[src/rtl/lc3_execute.sv]
// LC-3 execute stage: ALU, address adder, condition codes and the pipeline
// register feeding the memory-access and writeback stages.
module lc3_execute #(
  parameter int DW = 16
) (
  input  logic          clock,
  input  logic          reset,
  input  logic          enable_execute,
  input  logic [5:0]    E_control,
  input  logic          Mem_control_in,
  input  logic [1:0]    W_control_in,
  input  logic [DW-1:0] IR,
  input  logic [DW-1:0] npc_in,
  input  logic [DW-1:0] VSR1,
  input  logic [DW-1:0] VSR2,
  input  logic          bypass_alu_1,
  input  logic          bypass_alu_2,
  input  logic          bypass_mem_1,
  input  logic          bypass_mem_2,
  input  logic [DW-1:0] Mem_Bypass_Val,
  output logic [2:0]    sr1,
  output logic [2:0]    sr2,
  output logic [DW-1:0] aluout,
  output logic [DW-1:0] pcout,
  output logic [DW-1:0] M_Data,
  output logic [2:0]    dr,
  output logic [DW-1:0] IR_Exec,
  output logic [2:0]    NZP,
  output logic [1:0]    W_control_out,
  output logic          Mem_control_out
);

  logic [1:0]    alu_control;
  logic [1:0]    pcselect1;
  logic          pcselect2;
  logic          op2select;
  logic [3:0]    opcode;
  logic [DW-1:0] op1, op2, op2_alu;
  logic [DW-1:0] base, offset, addr;
  logic [DW-1:0] alu_res, result;
  logic [2:0]    nzp_next, dr_next;
  logic          alu_op, sets_cc, no_dest;

  assign alu_control = E_control[5:4];
  assign pcselect1   = E_control[3:2];
  assign pcselect2   = E_control[1];
  assign op2select   = E_control[0];
  assign opcode      = IR[15:12];

  assign sr1 = IR[8:6];
  assign sr2 = IR[2:0];

  // ALU forwarding takes priority over memory forwarding
  assign op1 = bypass_alu_1 ? aluout : (bypass_mem_1 ? Mem_Bypass_Val : VSR1);
  assign op2 = bypass_alu_2 ? aluout : (bypass_mem_2 ? Mem_Bypass_Val : VSR2);
  assign op2_alu = op2select ? op2 : {{11{IR[4]}}, IR[4:0]};

  always_comb begin
    offset = '0;
    case (pcselect1)
      2'b00:   offset = {{5{IR[10]}}, IR[10:0]};
      2'b01:   offset = {{7{IR[8]}}, IR[8:0]};
      2'b10:   offset = {{10{IR[5]}}, IR[5:0]};
      default: offset = '0;
    endcase
  end

  assign base = pcselect2 ? npc_in : op1;
  assign addr = base + offset;

  always_comb begin
    alu_res = '0;
    case (alu_control)
      2'b00:   alu_res = op1 + op2_alu;
      2'b01:   alu_res = op1 & op2_alu;
      2'b10:   alu_res = ~op1;
      default: alu_res = op1;
    endcase
  end

  assign alu_op  = (opcode == 4'b0001) || (opcode == 4'b0101) || (opcode == 4'b1001);
  assign sets_cc = alu_op || (opcode == 4'b1110);
  assign no_dest = (opcode == 4'b0000) || (opcode == 4'b0011) || (opcode == 4'b0111) ||
                   (opcode == 4'b1011) || (opcode == 4'b1100);

  assign result  = alu_op ? alu_res : addr;
  assign dr_next = no_dest ? 3'b000 : IR[11:9];

  always_comb begin
    nzp_next = 3'b000;
    if (sets_cc) begin
      if (result[DW-1])       nzp_next = 3'b100;
      else if (result == '0)  nzp_next = 3'b010;
      else                    nzp_next = 3'b001;
    end
  end

  always_ff @(posedge clock or negedge reset) begin
    if (!reset) begin
      aluout          <= '0;
      pcout           <= '0;
      M_Data          <= '0;
      dr              <= '0;
      IR_Exec         <= '0;
      NZP             <= '0;
      W_control_out   <= '0;
      Mem_control_out <= 1'b0;
    end else if (enable_execute) begin
      aluout          <= result;
      pcout           <= addr;
      M_Data          <= op2;
      dr              <= dr_next;
      IR_Exec         <= IR;
      NZP             <= nzp_next;
      W_control_out   <= W_control_in;
      Mem_control_out <= Mem_control_in;
    end
  end

endmodule
[config.mk]
export PLATFORM = asap7
export DESIGN_NAME = lc3_execute
export DESIGN_NICKNAME = d
export VERILOG_FILES = /design/src/rtl/lc3_execute.sv
export SDC_FILE = /design/constraint.sdc
export NUM_CORES = 1
export LEC_CHECK = 0
export ABC_CLOCK_PERIOD_IN_PS = 2670
export CAP_MARGIN = 20
export CORE_ASPECT_RATIO = 1.2
export CORE_MARGIN = 0.5
export CORE_UTILIZATION = 30
export CORNER = WC
export DETAILED_ROUTE_END_ITERATION = 10
export DONT_BUFFER_PORTS = 1
export GPL_TIMING_DRIVEN = 0
export PLACE_DENSITY_LB_ADDON = 0.05
export SYNTH_ARGS = -nofsm -noshare
export SYNTH_HDL_FRONTEND = slang
export SYNTH_SLANG_ARGS = --single-unit
[constraint.sdc]
# times in ps, capacitances in fF
create_clock -name clock -period 2670 [get_ports clock]
set_input_delay 267 -clock clock [delete_from_list [all_inputs] [get_ports clock]]
set_output_delay 267 -clock clock [all_outputs]
set_load 5 [all_outputs]
* Yosys cells after proc, flatten, opt, wreduce, memory -nomap -nowiden
Index checks and enable logic that the tools add are counted.
Word-level totals: word-level logic and storage cells 48, output and inout bits 79, bits of input ports 96, register bits after elaboration 73
Cells by class: equality and inequality tests 12, reductions and logical operators 11, mux-type cells 13, bitwise logic cells 2, add/subtract/negate cells 2
Operators with widths (count):
- 16-bit two-way mux | 7
- 16-bit case mux with 3 select lines | 2
- 16-bit adder | 2
- 16-bit AND | 1
- 4-bit == test (second input constant) | 4
- 16-bit zero test | 1
- 16-bit inverter | 1
- 3-bit two-way mux | 3
- 4-bit by 3-bit == test with 1-bit output (second input constant) | 2
- 1-bit logical OR | 7
- 2-bit by 1-bit == test with 1-bit output (second input constant) | 2
- 2-bit == test (second input constant) | 2
- 4-bit by 1-bit == test with 1-bit output (second input constant) | 1
- 4-bit by 2-bit == test with 1-bit output (second input constant) | 1
- 2-bit zero test | 2
- 4-bit zero test | 1
- 2-bit two-way mux | 1

* Longest topological paths before layout
Gate-level depths: netlist (run 1).
depth after elaboration 10, gate-level depth with buffers 19, gate-level depth less buffers 16

* Least setup slack after synthesis (run 1)
Ideal clock, no wire load.
kind input port to flip-flop, start point input bypass_mem_2, end point register NZP[0], data arrival time 1045.0 ps, path buffers 2, path slack 1592.0 ps, setup time 33.0 ps, required time 2637.0 ps, stages on the path 18, path through INVx1 > BUFx2 > AO21x1 > AO221x1 > AND2x2 > FAx1 > INVx1 > AO221x1 > OA211x2 > AO32x1 > AO221x1 > OA21x2 > OR5x1 > AO32x1 > NAND3x1 > OR3x1 > AO32x1 > BUFx3
On the way: longest elaborated chain between the ends 10, elaborated cells on any way between the ends 11, those cells by class add/sub (1); mux (8); bitwise (1); reduce/logical (1)
RTL lines:
- from (decl) | line 19 | input logic bypass_mem_2,
- 16-bit two-way mux (*) (2 in a row) | line 55 | assign op2 = bypass_alu_2 ? aluout : (bypass_mem_2 ? Mem_Bypass_Val : VSR2);
- 16-bit two-way mux (*) | line 56 | assign op2_alu = op2select ? op2 : {{11{IR[4]}}, IR[4:0]};
- 16-bit adder / 16-bit AND (equally long branches) | line 74, 75
- 16-bit case mux with 3 select lines (*) | line 73 | case (alu_control)
- 16-bit two-way mux (*) | line 86 | assign result = alu_op ? alu_res : addr;
- 16-bit zero test | line 93 | else if (result == '0) nzp_next = 3'b010;
- 2-bit two-way mux | line 93
- 3-bit two-way mux (*) | line 92 | if (result[DW-1]) nzp_next = 3'b100;
- 3-bit two-way mux (*) | line 91 | if (sets_cc) begin
- to (signal assigned) | line 114 | NZP <= nzp_next;
- to (decl) | line 28 | output logic [2:0] NZP,
Mark *: on every way between the ends. The rest lies on a longest branch, timed or not. A chain may end at the register's enable or synchronous reset.

* Final worst setup path (run 1)
Same ends and word-level chain as after synthesis.

==> results.toml, run 1 <==
[die]
die_h_microns = 21.8
die_w_microns = 18.4
fp-row-count = 77
die-area_sq_um = 401
start_util_pct = 30.2
core_area_sq_um = 359
ios = 175

[setup_path]
path_class = "in -> reg"
path_depth = 18
r2r_slack_ps = 1670
slowest_stage = "OR5x1"
path_max_fanout = 10
critPathCaptureType = "register"
start_kind = "input pin"
crit_arrival_ps = 1132
worst-path-buf-inv = 4
ff2ff_path_depth = 17
max_stage_delay_ps = 71
critPathTopFamily = "compound AO/OA/AOI/OAI gates"
required_ps = 2739
crit_chain = "INVx1 > BUFx2 > AO21x1 > AO221x1 > AND2x2 > FAx1 > INVx1 > AO221x1 > OA211x2 > AO32x1 > AO221x1 > OA21x2 > OR5x1 > AO32x1 > NAND3x1 > OR3x1 > AO32x1 > BUFx3"

[cts]
cts_setup_buffers = 0
cts_root_buffer = "BUFx4"
cts_tree = "built"
cts_repair_resize_count = 0
clock_latency_ps = 102
clock-sinks = 73
cts.clk_slew.worst_paths_ps = 45
clock_path_buffers = 2
htree_levels = 3
cts-buffers-inserted = 9
ctsHoldBuffers = 0

[power]
total_power_uw = 117
irDropWorstVdd_uv = 227
leakagePower_nw = 1060
power_density_mw_per_mm2 = 991

[placed_design]
port_buffers = 0
post-place-ws_ps = 1508
hpwl_microns = 3050
gp_congestion = 0.623

[route]
first_pass_iters = 4
ant_nets = 0
wl_per_cell_microns = 3.21
vias = 8877
viasPerCell = 7.65
drc = 0
drtIter0Drc = 239
routed_wl_microns = 3730

[sta]
min_period_over_period_pct = 39.8
fmax_mhz = 941
finalSetupViolCount = 0
rsz0062_at_grt = "no"
hold_viol = 0
fin_tns_setup_ps = 0
worstMarginPinSlew_ps = 146
period_needed_ps = 1063
timing.final.ws_setup_ps = 1607
maxSlewViolCount = 0
fin_skew_ps = 8.83
max-slew-margin-rel_pct = 54.4

[global_route]
grt_pass1_vias = 7999
grt_pass1_wl_microns = 5220
overflow = 0
grt_max_degree = 74
gr-usage-all-layers_pct = 11.1

[synth]
synth_seq_area_share_pct = 25.5
async_flop_share_pct = 100
synth_ff_type = "DFFASRHQNx1"
synth_cell_type_count = 45
synth_top_cell_area_share_pct = 25.5
synth.most_common_cell = "INVx1"
syn_area_sq_um = 109
synthCells = 918
synthTopCellsByCount = "INVx1 (130), AO21x1 (116), NAND2x1 (85)"
ys_warn_count = 1
yosys.area.top_type = "DFFASRHQNx1"
synth_area_leaders = "DFFASRHQNx1 (25%), AO21x1 (9.3%), NAND2x1 (6.9%)"
synth-seq-cells = 73
avgSynthCellArea_sq_um = 0.118

[finish]
seq_area_sq_um = 27.7
fillers = 1876
drive_gt1_share_pct = 33.6
finalNetCount = 1099
diodes = 0
syn_to_final_growth_pct = 8.96
multi_input_area_sq_um = 70.3
utilization_pct = 32.9

[worst_hold_path]
min_path_type = "reg -> reg"
min_path_cells = 1

[status]
outcome = "finished clean"

[job]
cap_violations = 0
placed cells by master (no fill, tap or decap), types with 7 or more instances in the layout:
cell type,instances
AO221x1,16
NOR2x1,27
OAI21x1,20
DFFASRHQNx1,73
AO32x1,9
BUFx4,9
NAND2x1,85
AOI21x1,18
OA21x2,59
AND2x2,72
AO21x1,116
OR2x2,11
BUFx2,48
OA211x2,43
XNOR2x2,30
NAND3x1,9
AND3x1,20
TIEHIx1,73
MAJx2,18
INVx1,130
OR3x1,25
AND4x1,7
XOR2x2,15
OR4x1,8
cell families (layout without fill, tap and decap cells):
kind of cell	Yosys count	after routing	share of synthesized area [%]
AO/OA/AOI/OAI	314	314	32.0
AND/OR/NAND/NOR	274	274	23.3
buffers and inverters	189	205	9.66
flip-flops	73	73	25.5
XOR/XNOR	47	47	6.97
adder cells (fa/ha/maj)	20	20	2.55
other	1	73	0.0403
per-stage QoR:
step	instances	area [sq um]	hold slack [ps]
2_1_floorplan	990	112	79.6
3_3_place_gp	1144	116	83.4
3_5_place_dp	1144	116	85.0
4_1_cts	1160	118	84.5
5_1_grt	1160	118	86.6
6_report	1160	118	82.6
power by group:
part	switching (mW)	internal, mW
clock	0.0116	0.00622
combinational	0.0394	0.0284
sequential	0.00345	0.0271
state kept, by name, indices dropped and copies added, names as in the netlist:
signal / count
IR_Exec: 16
M_Data: 16
aluout: 16
pcout: 16
NZP: 3
dr: 3
W_control_out: 2
Mem_control_out: 1
metal layers:
| metal | GRT usage [%] | up-vias | wire length, microns |
|---|---|---|---|
| M7 | 0 | - | 0 |
| M6 | 0 | 0 | 0 |
| M5 | 2.95 | 0 | 119 |
| M4 | 3.45 | 93 | 272 |
| M3 | 23.0 | 463 | 1810 |
| M2 | 24.8 | 5100 | 1520 |
| M1 | - | 3221 | - |
path summary, 6_finish.rpt:
kind                              start         endpoint
min in group asynchronous         reset  Mem_control_out
setup reg to reg              aluout[0]           NZP[0]
max in group asynchronous         reset        M_Data[3]
hold reg to reg             IR_Exec[11]      IR_Exec[11]
hold / removal              IR_Exec[11]      IR_Exec[11]
setup / recovery           bypass_mem_2           NZP[0]
final cells by class:
class	count	share of cell area [%]
Clock buffer	9	0.777
Tie cell	73	2.70
Inverter	131	4.87
Tap cell	154	3.80
Multi-Input combinational cell	655	59.5
Buffer	58	3.99
Sequential cell	73	23.4
Clock inverter	7	0.986
Power figures use the tool's default switching activity.
==> run 2, diff against run 1 <==
--- a/config.mk
+++ b/config.mk
@@ -5,7 +5,8 @@
 export SDC_FILE = /design/constraint.sdc
 export NUM_CORES = 1
 export LEC_CHECK = 0
-export ABC_CLOCK_PERIOD_IN_PS = 2670
+export ABC_AREA = 1
+export ABC_CLOCK_PERIOD_IN_PS = 1115
 export CAP_MARGIN = 20
 export CORE_ASPECT_RATIO = 1.2
 export CORE_MARGIN = 0.5
==> constraint.sdc (replaced) <==
# times in ps, capacitances in fF
create_clock -name clock -period 1115 [get_ports clock]
set_input_delay 111.5 -clock clock [delete_from_list [all_inputs] [get_ports clock]]
set_output_delay 111.5 -clock clock [all_outputs]
set_load 5 [all_outputs]
==> results.toml, run 2 <==
[setup_path]
critPathLaunch = "bypass_mem_2"
slowest_stage = "NOR3x1"
crit_end = "NZP[1]"
worst-path-buf-inv = 2
r2r-start = "aluout[2]"
timing.rr.end = "NZP[1]"
required_ps = 1164
cpMostUsedCell = "NAND2x1"
path_max_fanout = 10
critPathCaptureType = "register"
crit_arrival_ps = 792
crit_chain = "BUFx6f > BUFx2 > AOI21x1 > AOI21x1 > AOI21x1 > NOR2x1 > FAx1 > NOR3x1 > NAND2x1 > NOR2x1 > OAI21x1 > NAND2x1 > XOR2x2 > OAI21x1 > NAND2x1 > NAND2x1 > NOR2x1 > NAND3x1 > OAI21x1"
r2r_slack_ps = 377
ff2ff_path_depth = 16
critPathTopFamily = "simple AND/OR/NAND/NOR gates"
path_depth = 19
path_class = "in -> reg"
max_stage_delay_ps = 61
start_kind = "input pin"

[sta]
fin_skew_ps = 4.54
fmax_mhz = 1350
period_needed_ps = 743
finalSetupViolCount = 0
min_period_over_period_pct = 66.7
hold_viol = 0
maxSlewViolCount = 0
worstMarginPinSlew_ps = 200
rsz0062_at_grt = "no"
fin_tns_setup_ps = 0
max-slew-margin-rel_pct = 37.5

[die]
die_h_microns = 22.8
die-area_sq_um = 436
start_util_pct = 30.3
core_area_sq_um = 391
die_w_microns = 19.1
fp-row-count = 80
ios = 175

[synth]
synth_area_leaders = "DFFASRHQNx1 (23%), AOI21x1 (14%), NOR2x1 (11%)"
ys_warn_count = 1
synth-seq-cells = 73
avgSynthCellArea_sq_um = 0.113
synth_ff_type = "DFFASRHQNx1"
synthCells = 1047
synthTopCellsByCount = "INVx1 (161), NOR2x1 (146), AOI21x1 (142)"
synth_seq_area_share_pct = 23.3
synth_cell_type_count = 39
syn_area_sq_um = 119
yosys.area.top_type = "DFFASRHQNx1"
synth.most_common_cell = "INVx1"
synth_top_cell_area_share_pct = 23.3
async_flop_share_pct = 100

[route]
drtIter0Drc = 145
drc = 0
viasPerCell = 6.94
ant_nets = 0
vias = 8993
routed_wl_microns = 3650
wl_per_cell_microns = 2.82
first_pass_iters = 3

[finish]
finalNetCount = 1229
seq_area_sq_um = 27.7
multi_input_area_sq_um = 78.8
fillers = 2103
diodes = 0
syn_to_final_growth_pct = 8.48
utilization_pct = 32.9
mostFrequentLayoutCells = "INVx1 (161), NOR2x1 (146), AOI21x1 (142)"
final_common_cell = "INVx1"
drive_gt1_share_pct = 18.1

[power]
power_density_mw_per_mm2 = 2380
irDropWorstVdd_uv = 699
leakagePower_nw = 1120

[global_route]
overflow = 0
gr-usage-all-layers_pct = 10.2
grt_pass1_vias = 8206
grt_max_degree = 74
grt_pass1_wl_microns = 5190

[placed_design]
hpwl_microns = 3130
gp_congestion = 0.593
port_buffers = 0

[cts]
clock_path_buffers = 2
cts_tree = "built"
cts-buffers-inserted = 9
cts.clk_slew.worst_paths_ps = 23
cts_repair_resize_count = 0
clock-sinks = 73
htree_levels = 3
cts_root_buffer = "BUFx8"
clock_latency_ps = 80

[worst_hold_path]
min_path_type = "in -> async"

[job]
cap_violations = 0

[status]
outcome = "finished clean"
[run 2: cell types whose count changed after synthesis, moves of 12 or more]
cell,before,now
OA21x2,59,8
NAND2x1,85,109
AO21x1,116,93
AOI21x1,18,142
NOR2x1,27,146
OA211x2,43,0
OR3x1,25,12
AND2x2,72,60
MAJx2,18,0
XOR2x2,15,47
XNOR2x2,30,6
AO221x1,16,1
OAI21x1,20,59
INVx1,130,161
[run 2: how the worst min path moves through the flow]
stage | end | slack, ps | cells after the start
2_1_floorplan | pcout[14] | 79 | 1
3_3_place_gp | pcout[13] | 82 | 1
3_5_place_dp | pcout[6] | 83 | 1
4_1_cts | aluout[3] | 0.2 | 0
5_1_grt | M_Data[3] | 6 | 0
6_report | M_Data[3] | 9 | 0
[run 2: per-layer routing]
metal	share of wire (%)	wire length [microns]	up-vias	GRT usage, %
M7	0	0	-	0
M1	-	-	3411	-
M2	41	1510	5077	23.6
M3	49	1790	402	21.0
M4	6.1	224	103	2.43
M6	0	0	0	0
M5	3.6	130	0	2.52
[run 2: logic make-up after synthesis]
logic type,after synthesis,share of synthesized area [%]
AND/OR/NAND/NOR,368,28.2
other,1,0.0369
flip-flops,73,23.3
XOR/XNOR,56,7.61
buffers and inverters,220,10.2
AO/OA/AOI/OAI,327,30.3
adder cells (fa/ha/maj),2,0.344
[run 2: layout make-up]
type	instances	share of cell area, %
Clock inverter	4	0.272
Sequential cell	73	21.5
Buffer	53	3.51
Inverter	167	5.87
Tap cell	160	3.63
Multi-Input combinational cell	753	61.2
Timing Repair Buffer	1	0.0567
Tie cell	73	2.48
Clock buffer	11	1.42
[run 2: metrics by stage]
step | total power, mW | cells | hold WS, ps | cell area, sq um | worst slack [ps]
2_1_floorplan | 0.233 | 1119 | 79.0 | 122 | 373
3_3_place_gp | 0.259 | 1279 | 82.0 | 126 | 277
3_5_place_dp | 0.259 | 1279 | 83.4 | 126 | 279
4_1_cts | 0.310 | 1294 | 0.191 | 129 | 367
5_1_grt | 0.320 | 1295 | 5.77 | 129 | 343
6_report | 0.306 | 1295 | 8.71 | 129 | 372
[run 2: report_power, final]
part / leakage (nW) / switching [mW] / internal, mW / total, mW
registers: 171 / 0.00920 / 0.0646 / 0.0739
clock network: 39.6 / 0.0239 / 0.0259 / 0.0498
logic: 914 / 0.118 / 0.0635 / 0.182
[run 2: worst register-to-register path, stage delays in order (launching register included)]
cell         delay [ps]
DFFASRHQNx1         121
AND2x2               54
AOI21x1              52
INVx2                45
NOR2x1               48
NOR3x1               57
NAND2x1              44
NOR2x1               33
OAI21x1              27
NAND2x1              24
XOR2x2               53
OAI21x1              17
NAND2x1              46
NAND2x1              24
NOR2x1               25
NAND3x1              20
OAI21x1              20
[run 2: timing repair]
item | CTS | global route
hold endpoints to repair | 0 | 2
hold buffers | 0 | 1
setup buffers | 0 | 0
==> run 3, diff against run 2 <==
--- a/config.mk
+++ b/config.mk
@@ -6,7 +6,7 @@
 export NUM_CORES = 1
 export LEC_CHECK = 0
 export ABC_AREA = 1
-export ABC_CLOCK_PERIOD_IN_PS = 1115
+export ABC_CLOCK_PERIOD_IN_PS = 725
 export CAP_MARGIN = 20
 export CORE_ASPECT_RATIO = 1.2
 export CORE_MARGIN = 0.5
==> constraint.sdc (replaced) <==
# times in ps, capacitances in fF
create_clock -name clock -period 725 [get_ports clock]
set_input_delay 72.5 -clock clock [delete_from_list [all_inputs] [get_ports clock]]
set_output_delay 72.5 -clock clock [all_outputs]
set_load 5 [all_outputs]
==> results.toml, run 3 (synthesis results as in run 2) <==
[status]
outcome = "finished clean"

[setup_path]
crit_arrival_ps = 757
path_max_fanout = 4
start_kind = "register"
ff2ff_path_depth = 16
critPathCaptureType = "register"
required_ps = 776
path_class = "reg -> reg"

[placed_design]
hpwl_microns = 3130
post-place-ws_ps = -72.1
port_buffers = 0
gp_congestion = 0.593

[finish]
utilization_pct = 34.1
fillers = 2144
finalNetCount = 1283
final_common_cell = "INVx1"
syn_to_final_growth_pct = 12.4
mostFrequentLayoutCells = "INVx1 (161), NOR2x1 (144), AOI21x1 (142)"
diodes = 0
drive_gt1_share_pct = 22.1

[route]
drtIter0Drc = 154
routed_wl_microns = 3680
drc = 0
ant_nets = 0
wl_per_cell_microns = 2.73
vias = 9187
first_pass_iters = 4
viasPerCell = 6.81

[sta]
period_needed_ps = 706
fin_skew_ps = 4.14
fmax_mhz = 1420
timing.final.ws_setup_ps = 19.1
max-slew-margin-rel_pct = 38.0
maxSlewViolCount = 0
finalSetupViolCount = 0
holdWs_ps = 17.0
min_period_over_period_pct = 97.4
fin_tns_setup_ps = 0
worstMarginPinSlew_ps = 198
hold_viol = 0

[global_route]
overflow = 0
gr-usage-all-layers_pct = 10.3
grt_pass1_wl_microns = 5230
grt_pass1_vias = 8334
grt_max_degree = 74

[cts]
clock_latency_ps = 79
cts_tree = "built"
clock-sinks = 73
cts-buffers-inserted = 9
htree_levels = 3
cts_root_buffer = "BUFx8"
cts.clk_slew.worst_paths_ps = 24
clock_path_buffers = 2

[power]
power_density_mw_per_mm2 = 3630
leakagePower_nw = 1190
irDropWorstVdd_uv = 1070

[die]
die-area_sq_um = 436
fp-row-count = 80
core_area_sq_um = 391
ios = 175
die_w_microns = 19.1
start_util_pct = 30.3
die_h_microns = 22.8

[job]
cap_violations = 0

[worst_hold_path]
min_path_type = "in -> async"
[run 3: metal layers]
metal	up-vias	GRT usage, %	wire, microns
M1	3520	-	-
M2	5176	23.8	1520
M3	388	21.3	1820
M4	103	2.30	213
M5	0	2.48	125
M6	0	0	0
M7	-	0	0
[run 3: path summary, 6_finish.rpt]
path	startpoint	to	slack [ps]
worst min-delay path	reset	aluout[3]	17
max in group asynchronous	reset	pcout[14]	608
min in group clock	Mem_control_in	Mem_control_out	21
worst max-delay path	aluout[2]	NZP[0]	19
worst max register to register	aluout[2]	NZP[0]	19
worst min register to register	pcout[13]	pcout[13]	82
[run 3: power breakdown]
part           switching [mW]  internal [mW]
clock                  0.0365         0.0398
sequential             0.0136         0.0993
combinational           0.187          0.106
[run 3: per-stage QoR]
stage               std cells  total power, mW  area [sq um]
floorplan                1119            0.358           122
global placement         1279            0.398           126
detailed placement       1279            0.398           126
CTS                      1318            0.481           130
global route             1349            0.506           133
finish                   1349            0.483           133
[run 3: final cells by class]
| class | count | area, sq um | share of cell area, % |
|---|---|---|---|
| Tie cell | 73 | 3.19 | 2.40 |
| Multi-Input combinational cell | 753 | 79.0 | 59.3 |
| Sequential cell | 73 | 27.7 | 20.8 |
| Inverter | 167 | 7.55 | 5.67 |
| Clock buffer | 11 | 1.82 | 1.37 |
| Clock inverter | 4 | 0.350 | 0.263 |
| Timing Repair Buffer | 55 | 4.52 | 3.39 |
| Buffer | 53 | 4.52 | 3.39 |
| Tap cell | 160 | 4.67 | 3.50 |
[run 3: critical path, cell delays in order, from the launching register on]
cell         delay (ps)
DFFASRHQNx1         113
AND2x2               49
AOI21x1              45
AOI21x1              41
NAND2x1              36
BUFx2                40
AOI21x1              21
OAI21x1              31
AOI21x1              36
OAI21x1              38
XOR2x2               56
NAND2x2              25
OAI21x1              33
AND2x2               45
NAND2x1              22
OAI21x1              22
NAND2x2              17
[run 3: what timing repair did]
item,in CTS,in global routing
setup buffers,7,29
hold buffers,17,1
pin swaps,3,18
hold endpoints to repair,89,16
setup endpoints to repair,2,2
